This design was run with a modified .lib file in place of the original IHP SG13G2 PDK's. Gate delays, capacitances and power were changed (see the excerpt below), so these are not the results of the original IHP SG13G2. The PDK's .lef, .gds and wire RC files are unchanged.

File: config.mk
export PLATFORM = ihp-sg13g2
export DESIGN_NAME = mux16_rr_arbiter
export DESIGN_NICKNAME = d
export VERILOG_FILES = /design/src/rtl/mux16_rr_arbiter_pkg.sv /design/src/rtl/mux16_rr_arbiter_rr_pick16.sv /design/src/rtl/mux16_rr_arbiter.sv
export SDC_FILE = /design/constraint.sdc
export NUM_CORES = 1
export LEC_CHECK = 0
export BUFFER_PORTS_ARGS = -buffer_cell sg13g2_buf_4
export CORE_ASPECT_RATIO = 1.75
export CORE_MARGIN = 18
export CORE_UTILIZATION = 45
export CTS_BUF_LIST = sg13g2_buf_8 sg13g2_buf_16
export DETAILED_ROUTE_END_ITERATION = 16
export LIB_FILES = /design/modified/sg13g2_stdcell_typ_1p20V_25C.lib
export SYNTH_ARGS = -nofsm -noshare
export SYNTH_HDL_FRONTEND = slang
export SYNTH_SLANG_ARGS = --single-unit
File: constraint.sdc
create_clock -name clk_i -period 2.87 [get_ports clk_i]
set_clock_uncertainty 0.05 [all_clocks]
set_input_delay 0.4305 -clock clk_i [delete_from_list [all_inputs] [get_ports clk_i]]
set_output_delay 0.4305 -clock clk_i [all_outputs]
set_load 0.05 [all_outputs]
File: src/rtl/mux16_rr_arbiter_pkg.sv
// Shared widths and state encoding for the 16:1 mux round-robin arbiter.
// The mux datapath and the arbiter both size their select logic from N_IN/SEL_W.
package mux16_rr_arbiter_pkg;

   localparam int N_IN   = 16;
   localparam int SEL_W  = 4;
   localparam int HOLD_W = 8;

   typedef enum logic {
      ST_IDLE  = 1'b0,
      ST_GRANT = 1'b1
   } arb_state_e;

endpackage

File: src/rtl/mux16_rr_arbiter_rr_pick16.sv
// Circular first-set-bit search over 16 requests, starting at ptr_i.
// Rotating first lets a single fixed lowest-bit encoder serve every pointer value.
module rr_pick16
   import mux16_rr_arbiter_pkg::*;
(
   input  logic [N_IN-1:0]  req_i,
   input  logic [SEL_W-1:0] ptr_i,
   output logic [SEL_W-1:0] idx_o,
   output logic             found_o
);

   logic [2*N_IN-1:0] dbl;
   logic [N_IN-1:0]   rot;
   logic [SEL_W-1:0]  off;

   assign dbl = {req_i, req_i} >> ptr_i;
   assign rot = dbl[N_IN-1:0];

   always_comb begin
      off     = '0;
      found_o = 1'b0;
      for (int i = N_IN - 1; i >= 0; i--) begin
         if (rot[i]) begin
            off     = SEL_W'(i);
            found_o = 1'b1;
         end
      end
   end

   // 4-bit add wraps mod 16, undoing the rotation.
   assign idx_o = off + ptr_i;

endmodule

File: src/rtl/mux16_rr_arbiter.sv
// Round-robin arbiter driving the 16:1 mux select; grants are bounded to MAX_HOLD
// cycles and always followed by one idle cycle. All outputs are registered.
module mux16_rr_arbiter
   import mux16_rr_arbiter_pkg::*;
#(
   parameter int unsigned MAX_HOLD = 8
)(
   input  logic             clk_i,
   input  logic             rst_i,
   input  logic             en_i,
   input  logic [N_IN-1:0]  req_i,
   output logic [N_IN-1:0]  gnt_o,
   output logic [SEL_W-1:0] sel_o,
   output logic             busy_o
);

   localparam logic [HOLD_W-1:0] HOLD_LAST = HOLD_W'(MAX_HOLD - 1);

   arb_state_e        state_q, state_d;
   logic [SEL_W-1:0]  ptr_q, ptr_d;
   logic [SEL_W-1:0]  owner_q, owner_d;
   logic [HOLD_W-1:0] hold_q, hold_d;
   logic [N_IN-1:0]   gnt_q, gnt_d;
   logic [SEL_W-1:0]  sel_q, sel_d;
   logic              busy_q, busy_d;

   logic [SEL_W-1:0]  pick_idx;
   logic              pick_found;

   rr_pick16 u_pick (
      .req_i   (req_i),
      .ptr_i   (ptr_q),
      .idx_o   (pick_idx),
      .found_o (pick_found)
   );

   always_comb begin
      state_d = state_q;
      ptr_d   = ptr_q;
      owner_d = owner_q;
      hold_d  = hold_q;
      gnt_d   = gnt_q;
      sel_d   = sel_q;
      busy_d  = busy_q;
      case (state_q)
         ST_IDLE: begin
            gnt_d  = '0;
            busy_d = 1'b0;
            if (en_i && pick_found) begin
               state_d         = ST_GRANT;
               owner_d         = pick_idx;
               sel_d           = pick_idx;
               gnt_d[pick_idx] = 1'b1;
               busy_d          = 1'b1;
               hold_d          = '0;
            end
         end
         ST_GRANT: begin
            // Owner drop and hold limit on the same cycle collapse into one release.
            if (!req_i[owner_q] || (hold_q == HOLD_LAST)) begin
               state_d = ST_IDLE;
               gnt_d   = '0;
               busy_d  = 1'b0;
               ptr_d   = owner_q + SEL_W'(1);
               hold_d  = '0;
            end else begin
               hold_d  = hold_q + HOLD_W'(1);
            end
         end
         default: begin
            state_d = ST_IDLE;
            gnt_d   = '0;
            busy_d  = 1'b0;
         end
      endcase
   end

   always_ff @(posedge clk_i) begin
      if (rst_i) begin
         state_q <= ST_IDLE;
         ptr_q   <= '0;
         owner_q <= '0;
         hold_q  <= '0;
         gnt_q   <= '0;
         sel_q   <= '0;
         busy_q  <= 1'b0;
      end else begin
         state_q <= state_d;
         ptr_q   <= ptr_d;
         owner_q <= owner_d;
         hold_q  <= hold_d;
         gnt_q   <= gnt_d;
         sel_q   <= sel_d;
         busy_q  <= busy_d;
      end
   end

   assign gnt_o  = gnt_q;
   assign sel_o  = sel_q;
   assign busy_o = busy_q;

endmodule

File: ihp-sg13g2_excerpts/config.mk
# Some lines of ihp-sg13g2/config.mk
# A value set with ?= is a default, which the design's own settings replace.
export DONT_USE_CELLS += \
sg13g2_lgcp_1 \
sg13g2_sighold \
sg13g2_slgcp_1 \
sg13g2_dfrbp_2
export MIN_ROUTING_LAYER    ?= Metal2
export MAX_ROUTING_LAYER    ?= Metal5
File: ihp-sg13g2_excerpts/tech.lef
# Some lines of ihp-sg13g2/lef/sg13g2_tech.lef
LAYER Metal2
  TYPE ROUTING ;
  DIRECTION VERTICAL ;
  PITCH 0.48 ;
  WIDTH 0.20 ;
END Metal2
LAYER Metal3
  TYPE ROUTING ;
  DIRECTION HORIZONTAL ;
  PITCH 0.42 ;
  WIDTH 0.20 ;
END Metal3
LAYER Metal4
  TYPE ROUTING ;
  DIRECTION VERTICAL ;
  PITCH 0.48 ;
  WIDTH 0.20 ;
END Metal4
LAYER Metal5
  TYPE ROUTING ;
  DIRECTION HORIZONTAL ;
  PITCH 0.42 ;
  WIDTH 0.20 ;
END Metal5
# Some lines of ihp-sg13g2/lef/sg13g2_stdcell.lef
SITE CoreSite
  CLASS CORE ;
  SIZE 0.48 BY 3.78 ;
END CoreSite
File: ihp-sg13g2_excerpts/setRC.tcl
# Some lines of ihp-sg13g2/setRC.tcl
# kohm/um and pF/um, for estimates until the routed wires are extracted.
set_layer_rc -layer Metal2 -resistance 2.53519E-03 -capacitance 1.69121E-04
set_layer_rc -layer Metal3 -resistance 1.54329E-03 -capacitance 1.82832E-04
set_layer_rc -layer Metal4 -resistance 6.31424E-04 -capacitance 1.66454E-04
set_layer_rc -layer Metal5 -resistance 6.84051E-04 -capacitance 8.57431E-05
set_wire_rc -signal -resistance 2.07259E-03 -capacitance 1.73072E-04
set_wire_rc -clock -resistance 2.48603E-03 -capacitance 1.44812E-04
File: ihp-sg13g2_excerpts/modified/cells.lib
/* Modified .lib (not the original IHP SG13G2 values) */
/* An excerpt, not the whole library; the values are the modified ones that the flow read. Cells:
   for some kinds of gate, the type with the most total area after synthesis. It also covers part of
   the worst setup path after layout. Delay tables are given for some arcs of that path, cut to the
   rows and columns near its slews and loads. Of an arc's conditions, only those that set its delay
   on the path are kept. The other tables are samples, cut to their first index points. Other cells,
   attributes and tables are omitted. */
/* /design/modified/sg13g2_stdcell_typ_1p20V_25C.lib (modified) */
library (sg13g2_stdcell_typ_1p20V_25C) {
  delay_model : table_lookup;
  capacitive_load_unit (1,pf);
  leakage_power_unit : "1pW";
  time_unit : "1ns";
  voltage_unit : "1V";
  input_threshold_pct_fall : 50;
  input_threshold_pct_rise : 50;
  nom_voltage : 1.2;
  output_threshold_pct_fall : 50;
  output_threshold_pct_rise : 50;
  slew_lower_threshold_pct_fall : 20;
  slew_lower_threshold_pct_rise : 20;
  slew_upper_threshold_pct_fall : 80;
  slew_upper_threshold_pct_rise : 80;
  power_lut_template (POWER_7x7ds1) {
    variable_1 : input_transition_time;
    variable_2 : total_output_net_capacitance;
  }
  lu_table_template (TIMING_DELAY_7x7ds1) {
    variable_1 : input_net_transition;
    variable_2 : total_output_net_capacitance;
  }
  power_lut_template (passive_POWER_7x1ds1) {
    variable_1 : input_transition_time;
  }
  cell (sg13g2_a21oi_1) {
    area : 9.072;
    cell_leakage_power : 108.753;
    pin (Y) {
      direction : "output";
      function : "!((A1*A2)+B1)";
    }
    pin (A1) {
      direction : "input";
      capacitance : 0.00241114;
    }
    pin (A2) {
      direction : "input";
      capacitance : 0.00243959;
    }
    pin (B1) {
      direction : "input";
      capacitance : 0.00230263;
    }
  }
  cell (sg13g2_a221oi_1) {
    area : 14.5152;
    pin (Y) {
      direction : "output";
      function : "!((A1*A2)+(B1*B2)+C1)";
      timing () {
        related_pin : "A1";
        timing_sense : negative_unate;
        timing_type : combinational;
        when : "(A2 * B1 * !B2 * !C1)";
        cell_rise (TIMING_DELAY_7x7ds1) {
          index_1 ("0.0186, 0.0966");
          index_2 ("0.001, 0.0234");
          values ( \
            "0.115333, 0.331938", \
            "0.145948, 0.364824" \
          );
        }
      }
    }
    pin (A1) {
      direction : "input";
      capacitance : 0.00237324;
    }
    pin (A2) {
      direction : "input";
      capacitance : 0.00240198;
    }
    pin (B1) {
      direction : "input";
      capacitance : 0.00233962;
    }
    pin (B2) {
      direction : "input";
      capacitance : 0.00241647;
    }
    pin (C1) {
      direction : "input";
      capacitance : 0.00228472;
    }
  }
  cell (sg13g2_and2_1) {
    area : 9.072;
    cell_leakage_power : 96.327;
    pin (X) {
      direction : "output";
      function : "(A*B)";
      timing () {
        related_pin : "A";
        timing_sense : positive_unate;
        timing_type : combinational;
        cell_rise (TIMING_DELAY_7x7ds1) {
          index_1 ("0.0186, 0.0966");
          index_2 ("0.001, 0.0234, 0.039");
          values ( \
            "0.0570158, 0.116171, 0.153755", \
            "0.084699, 0.144691, 0.18221" \
          );
        }
      }
    }
    pin (A) {
      direction : "input";
      capacitance : 0.0019832;
    }
    pin (B) {
      direction : "input";
      capacitance : 0.00197817;
    }
  }
  cell (sg13g2_buf_1) {
    area : 7.2576;
    cell_leakage_power : 73.9124;
    pin (X) {
      direction : "output";
      function : "A";
      timing () {
        related_pin : "A";
        timing_sense : positive_unate;
        timing_type : combinational;
        cell_rise (TIMING_DELAY_7x7ds1) {
          index_1 ("0.0186, 0.0966, 0.174, 0.3294, 0.6408");
          index_2 ("0.001, 0.0234, 0.039");
          values ( \
            "0.0462218, 0.107243, 0.147769", \
            "0.0771661, 0.138782, 0.179374", \
            "0.0965228, 0.158824, 0.199339", \
            "0.123604, 0.188515, 0.228953", \
            "0.160012, 0.231577, 0.271669" \
          );
        }
      }
    }
    pin (A) {
      direction : "input";
      capacitance : 0.00203705;
    }
  }
  cell (sg13g2_dfrbpq_1) {
    area : 48.9888;
    cell_leakage_power : 398.202;
    pin (Q) {
      direction : "output";
      function : "IQ";
      timing () {
        related_pin : "CLK";
        timing_sense : non_unate;
        timing_type : rising_edge;
        cell_rise (TIMING_DELAY_7x7ds1) {
          index_1 ("0.0186, 0.0966");
          index_2 ("0.001, 0.0234, 0.039");
          values ( \
            "0.182885, 0.259221, 0.3099", \
            "0.226843, 0.303851, 0.354667" \
          );
        }
      }
    }
    pin (CLK) {
      direction : "input";
      capacitance : 0.00229883;
      internal_power () {
        rise_power (passive_POWER_7x1ds1) {
          index_1 ("0.0186, 0.0966, 0.174");
          values ( \
            "0.0150236, 0.0144983, 0.0145342" \
          );
        }
      }
    }
    pin (D) {
      direction : "input";
      capacitance : 0.00117828;
    }
    pin (RESET_B) {
      direction : "input";
      capacitance : 0.00422193;
    }
    ff (IQ,IQN) {
      clear : "RESET_B'";
      clocked_on : "CLK";
      next_state : "D";
    }
  }
  cell (sg13g2_inv_1) {
    area : 5.4432;
    cell_leakage_power : 51.0326;
    pin (Y) {
      direction : "output";
      function : "!(A)";
      timing () {
        related_pin : "A";
        timing_sense : negative_unate;
        timing_type : combinational;
        cell_rise (TIMING_DELAY_7x7ds1) {
          index_1 ("0.0186, 0.0966");
          index_2 ("0.001, 0.0234, 0.039");
          values ( \
            "0.0193308, 0.0798031, 0.120449", \
            "0.0374434, 0.119736, 0.162001" \
          );
        }
      }
    }
    pin (A) {
      direction : "input";
      capacitance : 0.00229396;
    }
  }
  cell (sg13g2_mux4_1) {
    area : 38.1024;
    cell_leakage_power : 502.173;
    pin (X) {
      direction : "output";
      function : "(A0*(!S0*!S1))+(A1*(S0*!S1))+(A2*(!S0*S1))+(A3*(S0*S1))";
      timing () {
        related_pin : "A1";
        timing_sense : positive_unate;
        timing_type : combinational;
        cell_fall (TIMING_DELAY_7x7ds1) {
          index_1 ("0.0186, 0.0966, 0.174");
          index_2 ("0.001, 0.0234");
          values ( \
            "0.15693, 0.234082", \
            "0.186566, 0.263783", \
            "0.210191, 0.287976" \
          );
        }
      }
      internal_power () {
        related_pin : "S1";
        rise_power (POWER_7x7ds1) {
          index_1 ("0.0186, 0.0966, 0.174");
          index_2 ("0.001, 0.0234, 0.039");
          values ( \
            "0.0132369, 0.0137695, 0.0138508", \
            "0.0137592, 0.0144042, 0.0144466", \
            "0.0142432, 0.0147311, 0.0148593" \
          );
        }
      }
    }
    pin (A0) {
      direction : "input";
      capacitance : 0.00222592;
    }
    pin (A1) {
      direction : "input";
      capacitance : 0.00220779;
    }
    pin (A2) {
      direction : "input";
      capacitance : 0.00222484;
    }
    pin (A3) {
      direction : "input";
      capacitance : 0.00227425;
    }
    pin (S0) {
      direction : "input";
      capacitance : 0.00659902;
    }
    pin (S1) {
      direction : "input";
      capacitance : 0.00401444;
    }
  }
  cell (sg13g2_nand2_1) {
    area : 7.2576;
    cell_leakage_power : 111.306;
    pin (Y) {
      direction : "output";
      function : "!(A*B)";
    }
    pin (A) {
      direction : "input";
      capacitance : 0.00222217;
    }
    pin (B) {
      direction : "input";
      capacitance : 0.00229315;
    }
  }
  cell (sg13g2_nand3b_1) {
    area : 12.7008;
    pin (Y) {
      direction : "output";
      function : "!(!A_N*B*C)";
      timing () {
        related_pin : "C";
        timing_sense : negative_unate;
        timing_type : combinational;
        cell_fall (TIMING_DELAY_7x7ds1) {
          index_1 ("0.0186, 0.0966");
          index_2 ("0.001, 0.0234");
          values ( \
            "0.0427666, 0.139381", \
            "0.0605074, 0.161135" \
          );
        }
      }
    }
    pin (A_N) {
      direction : "input";
      capacitance : 0.00171137;
    }
    pin (B) {
      direction : "input";
      capacitance : 0.00228928;
    }
    pin (C) {
      direction : "input";
      capacitance : 0.00230218;
    }
  }
  cell (sg13g2_nor2_1) {
    area : 7.2576;
    cell_leakage_power : 99.5082;
    pin (Y) {
      direction : "output";
      function : "!(A+B)";
    }
    pin (A) {
      direction : "input";
      capacitance : 0.00258458;
    }
    pin (B) {
      direction : "input";
      capacitance : 0.0024812;
    }
  }
  cell (sg13g2_nor2_2) {
    area : 10.8864;
    pin (Y) {
      direction : "output";
      function : "!(A+B)";
      timing () {
        related_pin : "B";
        timing_sense : negative_unate;
        timing_type : combinational;
        cell_rise (TIMING_DELAY_7x7ds1) {
          index_1 ("0.0186, 0.0966");
          index_2 ("0.001, 0.0234, 0.039");
          values ( \
            "0.0366519, 0.117194, 0.17107", \
            "0.0608702, 0.157226, 0.212311" \
          );
        }
      }
    }
    pin (A) {
      direction : "input";
      capacitance : 0.00493282;
    }
    pin (B) {
      direction : "input";
      capacitance : 0.00476367;
    }
  }
  cell (sg13g2_o21ai_1) {
    area : 9.072;
    cell_leakage_power : 124.107;
    pin (Y) {
      direction : "output";
      function : "!((A1+A2)*B1)";
      timing () {
        related_pin : "B1";
        timing_sense : negative_unate;
        timing_type : combinational;
        when : "(!A1 * A2)";
        cell_rise (TIMING_DELAY_7x7ds1) {
          index_1 ("0.0186, 0.0966");
          index_2 ("0.001, 0.0234");
          values ( \
            "0.0204448, 0.0810131", \
            "0.0389938, 0.11486" \
          );
        }
      }
      internal_power () {
        related_pin : "B1";
        rise_power (POWER_7x7ds1) {
          index_1 ("0.0186, 0.0966");
          index_2 ("0.001, 0.0234");
          values ( \
            "0.0022785, 0.00296946", \
            "0.00207216, 0.00265191" \
          );
        }
      }
    }
    pin (A1) {
      direction : "input";
      capacitance : 0.00316926;
    }
    pin (A2) {
      direction : "input";
      capacitance : 0.00314016;
    }
    pin (B1) {
      direction : "input";
      capacitance : 0.00301705;
    }
  }
  cell (sg13g2_or2_1) {
    area : 9.072;
    cell_leakage_power : 111.448;
    pin (X) {
      direction : "output";
      function : "(A+B)";
      timing () {
        related_pin : "A";
        timing_sense : positive_unate;
        timing_type : combinational;
        cell_rise (TIMING_DELAY_7x7ds1) {
          index_1 ("0.0186, 0.0966");
          index_2 ("0.001, 0.0234");
          values ( \
            "0.0586214, 0.127235", \
            "0.0972716, 0.166429" \
          );
        }
      }
    }
    pin (A) {
      direction : "input";
      capacitance : 0.00244406;
    }
    pin (B) {
      direction : "input";
      capacitance : 0.00227415;
    }
  }
  cell (sg13g2_tiehi) {
    area : 7.2576;
    cell_leakage_power : 63.8727;
    pin (L_HI) {
      direction : "output";
      function : "1";
    }
  }
  cell (sg13g2_xnor2_1) {
    area : 14.5152;
    cell_leakage_power : 138.285;
    pin (Y) {
      direction : "output";
      function : "!(A^B)";
    }
    pin (A) {
      direction : "input";
      capacitance : 0.00477852;
    }
    pin (B) {
      direction : "input";
      capacitance : 0.00432506;
    }
  }
  cell (sg13g2_xor2_1) {
    area : 14.5152;
    pin (X) {
      direction : "output";
      function : "(A^B)";
      timing () {
        related_pin : "B";
        timing_sense : positive_unate;
        timing_type : combinational;
        when : "!A";
        cell_rise (TIMING_DELAY_7x7ds1) {
          index_1 ("0.0966, 0.174, 0.3294");
          index_2 ("0.001, 0.0234");
          values ( \
            "0.112547, 0.251046", \
            "0.135116, 0.273696", \
            "0.168438, 0.307359" \
          );
        }
      }
    }
    pin (A) {
      direction : "input";
      capacitance : 0.00488348;
    }
    pin (B) {
      direction : "input";
      capacitance : 0.00436527;
    }
  }
}
Results with the modified .lib:
* Word level (Yosys, flattened, before mapping)
Index checks and enable logic that the tools add are counted.
Word-level totals: memories kept 0, flip-flop bits (word level) 34, latch bits 0, output and inout port bits 21, input bits 19, bits in writable memories 0, ROM bits 0, word-level logic and storage cells 70
Operators by class: $add $sub $neg 3, order comparisons 3, equal/unequal tests 3, mux-type cells 47, shift operators 1, div/mod/pow operators 0, multipliers 0, reductions and logical operators 6, bitwise logic cells 1
Operators with widths (count):
- 2-to-1 mux 4 bit | 16
- 2-to-1 mux 16 bit | 2
- case mux 16 bit (2 select lines) | 1
- >> shifter 32 x 4 -> 16 bit | 1
- 2-to-1 mux 1 bit | 21
- 2-to-1 mux 8 bit | 2
- case mux 8 bit (2 select lines) | 1
- < comparator 4 x 5 -> 1 bit, second input constant | 2
- adder 8 x 1 -> 8 bit, second input constant | 1
- == test 8 x 3 -> 1 bit, second input constant | 1
- adder 4 x 1 -> 4 bit, second input constant | 1
- adder 4 bit | 1
- binary-select mux 1 bit (select 4 bit) | 1
- demux 1 bit (select 4 bit) | 1
- >= comparator 4 x 1 -> 1 bit, second input constant | 1
- case mux 1 bit (2 select lines) | 2
- AND reduction 2 bit | 2
- logical AND 1 bit | 2
- inequality test 2 x 1 -> 1 bit, second input constant | 1
- inequality test 2 bit, second input constant | 1
- logical NOT 1 bit | 1
- logical OR 1 bit | 1
- inverter 1 bit | 1

* Longest topological paths before layout
depth in word-level cells 24, mapped depth 15, gate-level depth less buffers 11

* By module
From an unflattened synthesis, not the netlist that was laid out.
Second synthesis, totals: cell total of the unflattened synthesis 360, area total of the unflattened synthesis 5611.7 um2
By module, submodules not included:
- mux16_rr_arbiter | instances 1, area an instance 3284.1 um2, cells an instance 199, sequential area each 1665.6 um2
- rr_pick16 | instances 1, area an instance 2327.6 um2, cells an instance 161, sequential area each 0.0 um2

* Worst setup path before layout
OpenSTA, ideal clock, no wires.
path kind in2reg, start in req_i[10], end reg gnt_q[11], in the netlist gnt_o[11], setup slack 0.807 ns, buffers on the path 1, setup time 0.140 ns, stages on the path 12, required time 2.680 ns, arrival 1.873 ns, path through buf_1 mux2_2 mux4_1 nor2_2 nand3b_1 a221oi_1 a21o_2 a22oi_1 a21oi_2 xor2_1 or2_1 o21ai_1
Between the ends: longest elaborated chain between the ends 24, elaborated cells between the ends (all ways) 47, classes of those cells add/sub (1); order compare (2); eq/ne (1); shift (1); mux (38); reduce/logical (4)
RTL lines:
- from (decl) | line mux16_rr_arbiter.sv:11 | input logic [N_IN-1:0] req_i,
- >> shifter 32 x 4 -> 16 bit | line mux16_rr_arbiter_rr_pick16.sv:16 | assign dbl = {req_i, req_i} >> ptr_i;
- 2-to-1 mux 4 bit (16 in a row) | line mux16_rr_arbiter_rr_pick16.sv:23 | if (rot[i]) begin
- adder 4 bit | line mux16_rr_arbiter_rr_pick16.sv:31 | assign idx_o = off + ptr_i;
- < comparator 4 x 5 -> 1 bit (not written as such) or >= comparator 4 x 1 -> 1 bit (tied branches) | line mux16_rr_arbiter.sv:53 | gnt_d[pick_idx] = 1'b1;
- logical AND 1 bit (not written as such) | line mux16_rr_arbiter.sv:53
- 2-to-1 mux 1 bit (not written as such) | line mux16_rr_arbiter.sv:53
- demux 1 bit (select 4 bit) | line mux16_rr_arbiter.sv:53
- 2-to-1 mux 16 bit | line mux16_rr_arbiter.sv:49 | if (en_i && pick_found) begin
- case mux 16 bit (2 select lines) | line mux16_rr_arbiter.sv:45 | case (state_q)
- to (signal assigned) | line mux16_rr_arbiter.sv:92 | gnt_q <= gnt_d;
- to (decl) | line mux16_rr_arbiter.sv:23 | logic [N_IN-1:0] gnt_q, gnt_d;
Parallel ways exist; a longest one is shown, timed or not. The select of a mux whose other input is x is not followed. A chain may end at the register's enable or synchronous reset.

* Worst setup path after layout
start reg ptr_q[0], end reg sel_q[3], in the netlist sel_o[3]
Between the ends: longest elaborated chain between the ends 19, elaborated cells between the ends (all ways) 36, classes of those cells add/sub (1); shift (1); mux (32); reduce/logical (2)
RTL lines:
- from (decl) | line mux16_rr_arbiter.sv:20 | logic [SEL_W-1:0] ptr_q, ptr_d;
- from (signal assigned) | line mux16_rr_arbiter.sv:89 | ptr_q <= ptr_d;
- branches (longest 19 deep; another with >> shifter 32 x 4 -> 16 bit)
- to (signal assigned) | line mux16_rr_arbiter.sv:93 | sel_q <= sel_d;
- to (decl) | line mux16_rr_arbiter.sv:24 | logic [SEL_W-1:0] sel_q, sel_d;
Several ways; the timed one is not identified.

* Use of the excerpt's cells after synthesis
Cells by type:
- dfrbpq_1 | count 34, area of all instances 1665.6 um2
- mux4_1 | count 27, area of all instances 1028.8 um2
- o21ai_1 | count 32, area of all instances 290.3 um2
- nor2_1 | count 38, area of all instances 275.8 um2
- nand2_1 | count 36, area of all instances 261.3 um2
- buf_1 | count 27, area of all instances 196.0 um2
- a21oi_1 | count 17, area of all instances 154.2 um2
- and2_1 | count 16, area of all instances 145.2 um2
- xnor2_1 | count 10, area of all instances 145.2 um2
- a221oi_1 | count 7, area of all instances 101.6 um2
- xor2_1 | count 7, area of all instances 101.6 um2
- nand3b_1 | count 4, area of all instances 50.8 um2
- inv_1 | count 9, area of all instances 49.0 um2
- or2_1 | count 5, area of all instances 45.4 um2
- nor2_2 | count 2, area of all instances 21.8 um2
- tiehi | count 1, area of all instances 7.3 um2
- other types (20) | count 110, area of all instances 1465.7 um2
- all cells | count 382, area of all instances 6005.3 um2

* Cell delays on the worst setup path of the routed design
Loads are pin plus wire capacitance. Wire resistance can move a delay away from a plain table lookup.
Launch: path kind reg2reg, launch clock arrival 0.1572 ns
Arcs:
- dfrbpq_1 | arc CLK -> Q, edges rise -> rise, input wire delay 0.0000 ns, slew at the input 0.0258 ns, fanout 7, load capacitance 0.0195 pF, cell delay 0.2499 ns, arrival at the output 0.4070 ns
- buf_1 | arc A -> X, edges rise -> rise, input wire delay 0.0002 ns, slew at the input 0.1013 ns, fanout 6, load capacitance 0.0234 pF, cell delay 0.1398 ns, arrival at the output 0.5471 ns
- buf_1 | arc A -> X, edges rise -> rise, input wire delay 0.0001 ns, slew at the input 0.0947 ns, fanout 8, load capacitance 0.0342 pF, cell delay 0.1658 ns, arrival at the output 0.7130 ns
- mux2_2 | arc S -> X, edges rise -> fall, input wire delay 0.0001 ns, slew at the input 0.1350 ns, fanout 5, load capacitance 0.0182 pF, cell delay 0.2264 ns, arrival at the output 0.9395 ns
- mux4_1 | arc A1 -> X, edges fall -> fall, input wire delay 0.0002 ns, slew at the input 0.0561 ns, fanout 2, load capacitance 0.0104 pF, cell delay 0.2035 ns, arrival at the output 1.1432 ns
- nor2_2 | arc B -> Y, edges fall -> rise, input wire delay 0.0001 ns, slew at the input 0.0616 ns, fanout 2, load capacitance 0.0094 pF, cell delay 0.0834 ns, arrival at the output 1.2267 ns
- nand3b_1 | arc C -> Y, edges rise -> fall, input wire delay 0.0000 ns, slew at the input 0.0740 ns, fanout 1, load capacitance 0.0062 pF, cell delay 0.0785 ns, arrival at the output 1.3052 ns
- a221oi_1 | arc A1 -> Y, edges fall -> rise, input wire delay 0.0000 ns, slew at the input 0.0576 ns, fanout 2, load capacitance 0.0065 pF, cell delay 0.1845 ns, arrival at the output 1.4898 ns
- a21oi_1 | arc A1 -> Y, edges rise -> fall, input wire delay 0.0000 ns, slew at the input 0.1602 ns, fanout 3, load capacitance 0.0123 pF, cell delay 0.1571 ns, arrival at the output 1.6469 ns
- nor2_1 | arc B -> Y, edges fall -> rise, input wire delay 0.0000 ns, slew at the input 0.1165 ns, fanout 2, load capacitance 0.0090 pF, cell delay 0.1362 ns, arrival at the output 1.7832 ns
- a22oi_1 | arc B1 -> Y, edges rise -> fall, input wire delay 0.0001 ns, slew at the input 0.1219 ns, fanout 1, load capacitance 0.0057 pF, cell delay 0.1005 ns, arrival at the output 1.8837 ns
- o21ai_1 | arc B1 -> Y, edges fall -> rise, input wire delay 0.0001 ns, slew at the input 0.0819 ns, fanout 2, load capacitance 0.0106 pF, cell delay 0.0667 ns, arrival at the output 1.9505 ns
- xor2_1 | arc B -> X, edges rise -> rise, input wire delay 0.0001 ns, slew at the input 0.1077 ns, fanout 4, load capacitance 0.0162 pF, cell delay 0.2095 ns, arrival at the output 2.1601 ns
- buf_1 | arc A -> X, edges rise -> rise, input wire delay 0.0002 ns, slew at the input 0.1755 ns, fanout 6, load capacitance 0.0300 pF, cell delay 0.1761 ns, arrival at the output 2.3364 ns
- a21oi_1 | arc A1 -> Y, edges rise -> fall, input wire delay 0.0003 ns, slew at the input 0.1199 ns, fanout 1, load capacitance 0.0019 pF, cell delay 0.0850 ns, arrival at the output 2.4217 ns
At the end point: arrival 2.4217 ns, required time 2.8314 ns, setup slack 0.4096 ns

Results with the modified .lib:
==> key figures <==
Timing
  – Final Max Tran Viols: 0
  – Max-fanout violation count: 0
  – Setup TNS: 0 ns
  – Fmax: 0.406 GHz
  – Crit share post-route: 85.7%
  – Endpoints failing hold: 0
  – Hold WS: 0.241 ns
  – RSZ-0062 raised after global routing: no
  – Final Critical Period: 2.46 ns
  – Rel. slew slack: 84.0%
  – Final setup viols: 0
  – Worst slew pin tran: 0.401 ns

Detailed routing
  – Metal3 wire len: 4350 µm
  – DRT iter0 DRCs: 220
  – DRC errors left: 0
  – First-pass iteration count of the detailed router: 4
  – DR top layer: Metal4
  – WL final: 12800 µm
  – Wire per inst: 27.7 µm
  – WL Metal4: 1180 µm
  – Vias per cell: 6.45
  – Final ANT Viol Nets: 0
  – WL Metal2: 7300 µm
  – Vias: 2987

Synth
  – Synth Register Bits: 34
  – Yosys top cell by area: dfrbpq_1
  – Commonest cells post-synth: 38 x nor2_1, 36 x nand2_1, 34 x dfrbpq_1, 32 x o21ai_1
  – Syn Area/Cell: 15.7 µm²
  – Yosys warning total: 1
  – Mapped Cells: 382
  – Count leader, synth: nor2_1
  – Yosys top cell area share: 27.7%
  – Seq/Total Area, Yosys: 27.7%
  – Main synth FF type: dfrbpq_1
  – Area contributors post-synth: dfrbpq_1 28%, mux4_1 17%, mux2_1 7.6%
  – Synth cell types: 36
  – Post-Syn Area: 0.00601 mm²

Clocking
  – # resized after CTS: 0
  – Setup repair bufs after CTS: 0
  – CTS H-tree lvls: 3
  – TritonCTS Buffers: 9
  – Bufs on Longest Clock Path: 2
  – Post-cts hold buffer count: 0
  – CTS Root Cell: buf_8
  – Clk sinks: 34
  – TritonCTS clock tree: done
  – Worst-path clk slew: 0.03 ns
  – Clk Latency, worst-skew pair: 0.16 ns

Floorplan
  – Starting Density: 45.7%
  – Die area: 0.0233 mm²
  – Core area: 0.0131 mm²
  – Die Span Y: 189 µm
  – Die width: 123 µm
  – Tap Cells: 0
  – Top Ports: 40
  – Row Count: 40

Placement
  – Hpwl dp: 10700 µm
  – I/O Buffers: 39
  – DP Area: 0.00662 mm²
  – Placer Congestion: 0.544

Setup path
  – Worst reg-to-reg path cell count: 14
  – Reg-to-Reg Start: ptr_q[0]$_SDFFE_PP0P_
  – CP required: 2.83 ns
  – Reg2Reg Setup Slack: 0.41 ns
  – Arrival time worst endpoint: 2.42 ns
  – Critical path fanouts, max: 8
  – CP Capture Point: sel_o[3]$_SDFFE_PP0P_
  – Critical path endpoint category: flip-flop
  – Crit Path Class: flip-flop to flip-flop
  – Crit path launch: ptr_q[0]$_SDFFE_PP0P_
  – R2R Path End: sel_o[3]$_SDFFE_PP0P_
  – Startpoint types: flip-flop

Global routing
  – Total GRT Usage: 7.88%
  – First-pass GRT wire length: 20200 µm
  – Vias in the first global route: 2992
  – Largest net degree at the start of global routing: 9
  – Total grt overflow: 0
  – Antenna violations before repair: 0

Layout
  – Nets@finish: 478
  – Cell area after layout: 0.00686 mm²
  – Share of cells above drive strength 1: 12.1%
  – Antenna Cells: 0
  – Layout area overhead: 14.2%

Min path
  – HP Class: flip-flop to flip-flop
  – Hold Crit Start: gnt_o[12]$_SDFFE_PP0P_

Power and ir drop
  – P per Cell Area: 312 mW/mm²
  – Peak VDD IR: 0.00199 V
  – LEAKAGE: 450 nW

Flow run
  – MaxCap Viol Count: 0

Run status
  – Outcome: complete, no violations
-- where the power goes --
group	switching [mW]	internal (mW)	total, mW
sequential	0.0199	0.927	0.947
clock	0.128	0.303	0.431
combinational	0.288	0.474	0.762
total	0.436	1.70	2.14
-- layout by cell type, fill, tap and decap left out, types with 10 or more instances in the layout --
cell and instances:
a21oi_1 17, a22oi_1 10, and2_1 16, buf_1 37, buf_4 39, dfrbpq_1 34
inv_1 15, mux2_1 25, mux4_1 27, nand2_1 36, nor2_1 38, nor2b_1 16
o21ai_1 32, tiehi 34, xnor2_1 10
-- sequential cells by signal, summed over array words and instances (netlist names) --
register and flops:
hold_q 8, ptr_q 4, state_q 1, busy_o 1
gnt_o 16, sel_o 4
-- metal layers --
| layer | global-route usage, % | vias to the layer above |
|---|---|---|
| Metal1 | - | 1534 |
| Metal2 | 23.1 | 1323 |
| Metal3 | 9.06 | 130 |
| Metal4 | 1.36 | 0 |
| Metal5 | 0 | - |
-- metrics by stage --
step                worst slack (ns)  utilization (%)  std cells  power (mW)
CTS                            0.393             52.2        463        2.15
finish                         0.410             52.2        463        2.14
global placement               0.425             50.4        448        1.70
floorplan                      0.807                -        415        1.60
detailed placement             0.388             50.4        448        1.71
global route                   0.178             52.2        463        2.23
-- worst max-delay path: stages (launching register included) --
cell	delay (ns)
dfrbpq_1	0.25
buf_1	0.14
buf_1	0.17
mux2_2	0.23
mux4_1	0.20
nor2_2	0.08
nand3b_1	0.08
a221oi_1	0.18
a21oi_1	0.16
nor2_1	0.14
a22oi_1	0.10
o21ai_1	0.07
xor2_1	0.21
buf_1	0.18
a21oi_1	0.08
-- cells by family (layout without fill, tap and decap cells) --
logic type | Yosys count | in the layout | share of synthesized area [%]
AND/OR/NAND/NOR | 151 | 151 | 21.7
other | 1 | 34 | 0.121
XOR/XNOR | 17 | 17 | 4.11
AO/OA/AOI/OAI | 73 | 73 | 12.4
multiplexers | 54 | 54 | 25.3
buffers and inverters | 52 | 100 | 8.55
flip-flops | 34 | 34 | 27.7
-- how the worst min path moves through the flow --
stage	cells past startpoint	slack, ns	end
2_1_floorplan	2	0.27	hold_q[1]$_SDFFE_PP0P_
3_3_place_gp	2	0.23	gnt_o[0]$_SDFFE_PP0P_
3_5_place_dp	2	0.24	gnt_o[12]$_SDFFE_PP0P_
4_1_cts	2	0.25	gnt_o[12]$_SDFFE_PP0P_
5_1_grt	2	0.26	gnt_o[0]$_SDFFE_PP0P_
6_report	2	0.24	gnt_o[12]$_SDFFE_PP0P_
-- layout make-up --
class	instances	area (µm²)
tie cells	34	247
clock inverters	6	32.7
inverters	9	49.0
clock buffers	9	212
fillers	770	6280
repair buffers	76	835
flip-flops and latches	34	1670
multi-input cells	295	3820
Note: power is estimated with default switching activity, not from simulation.
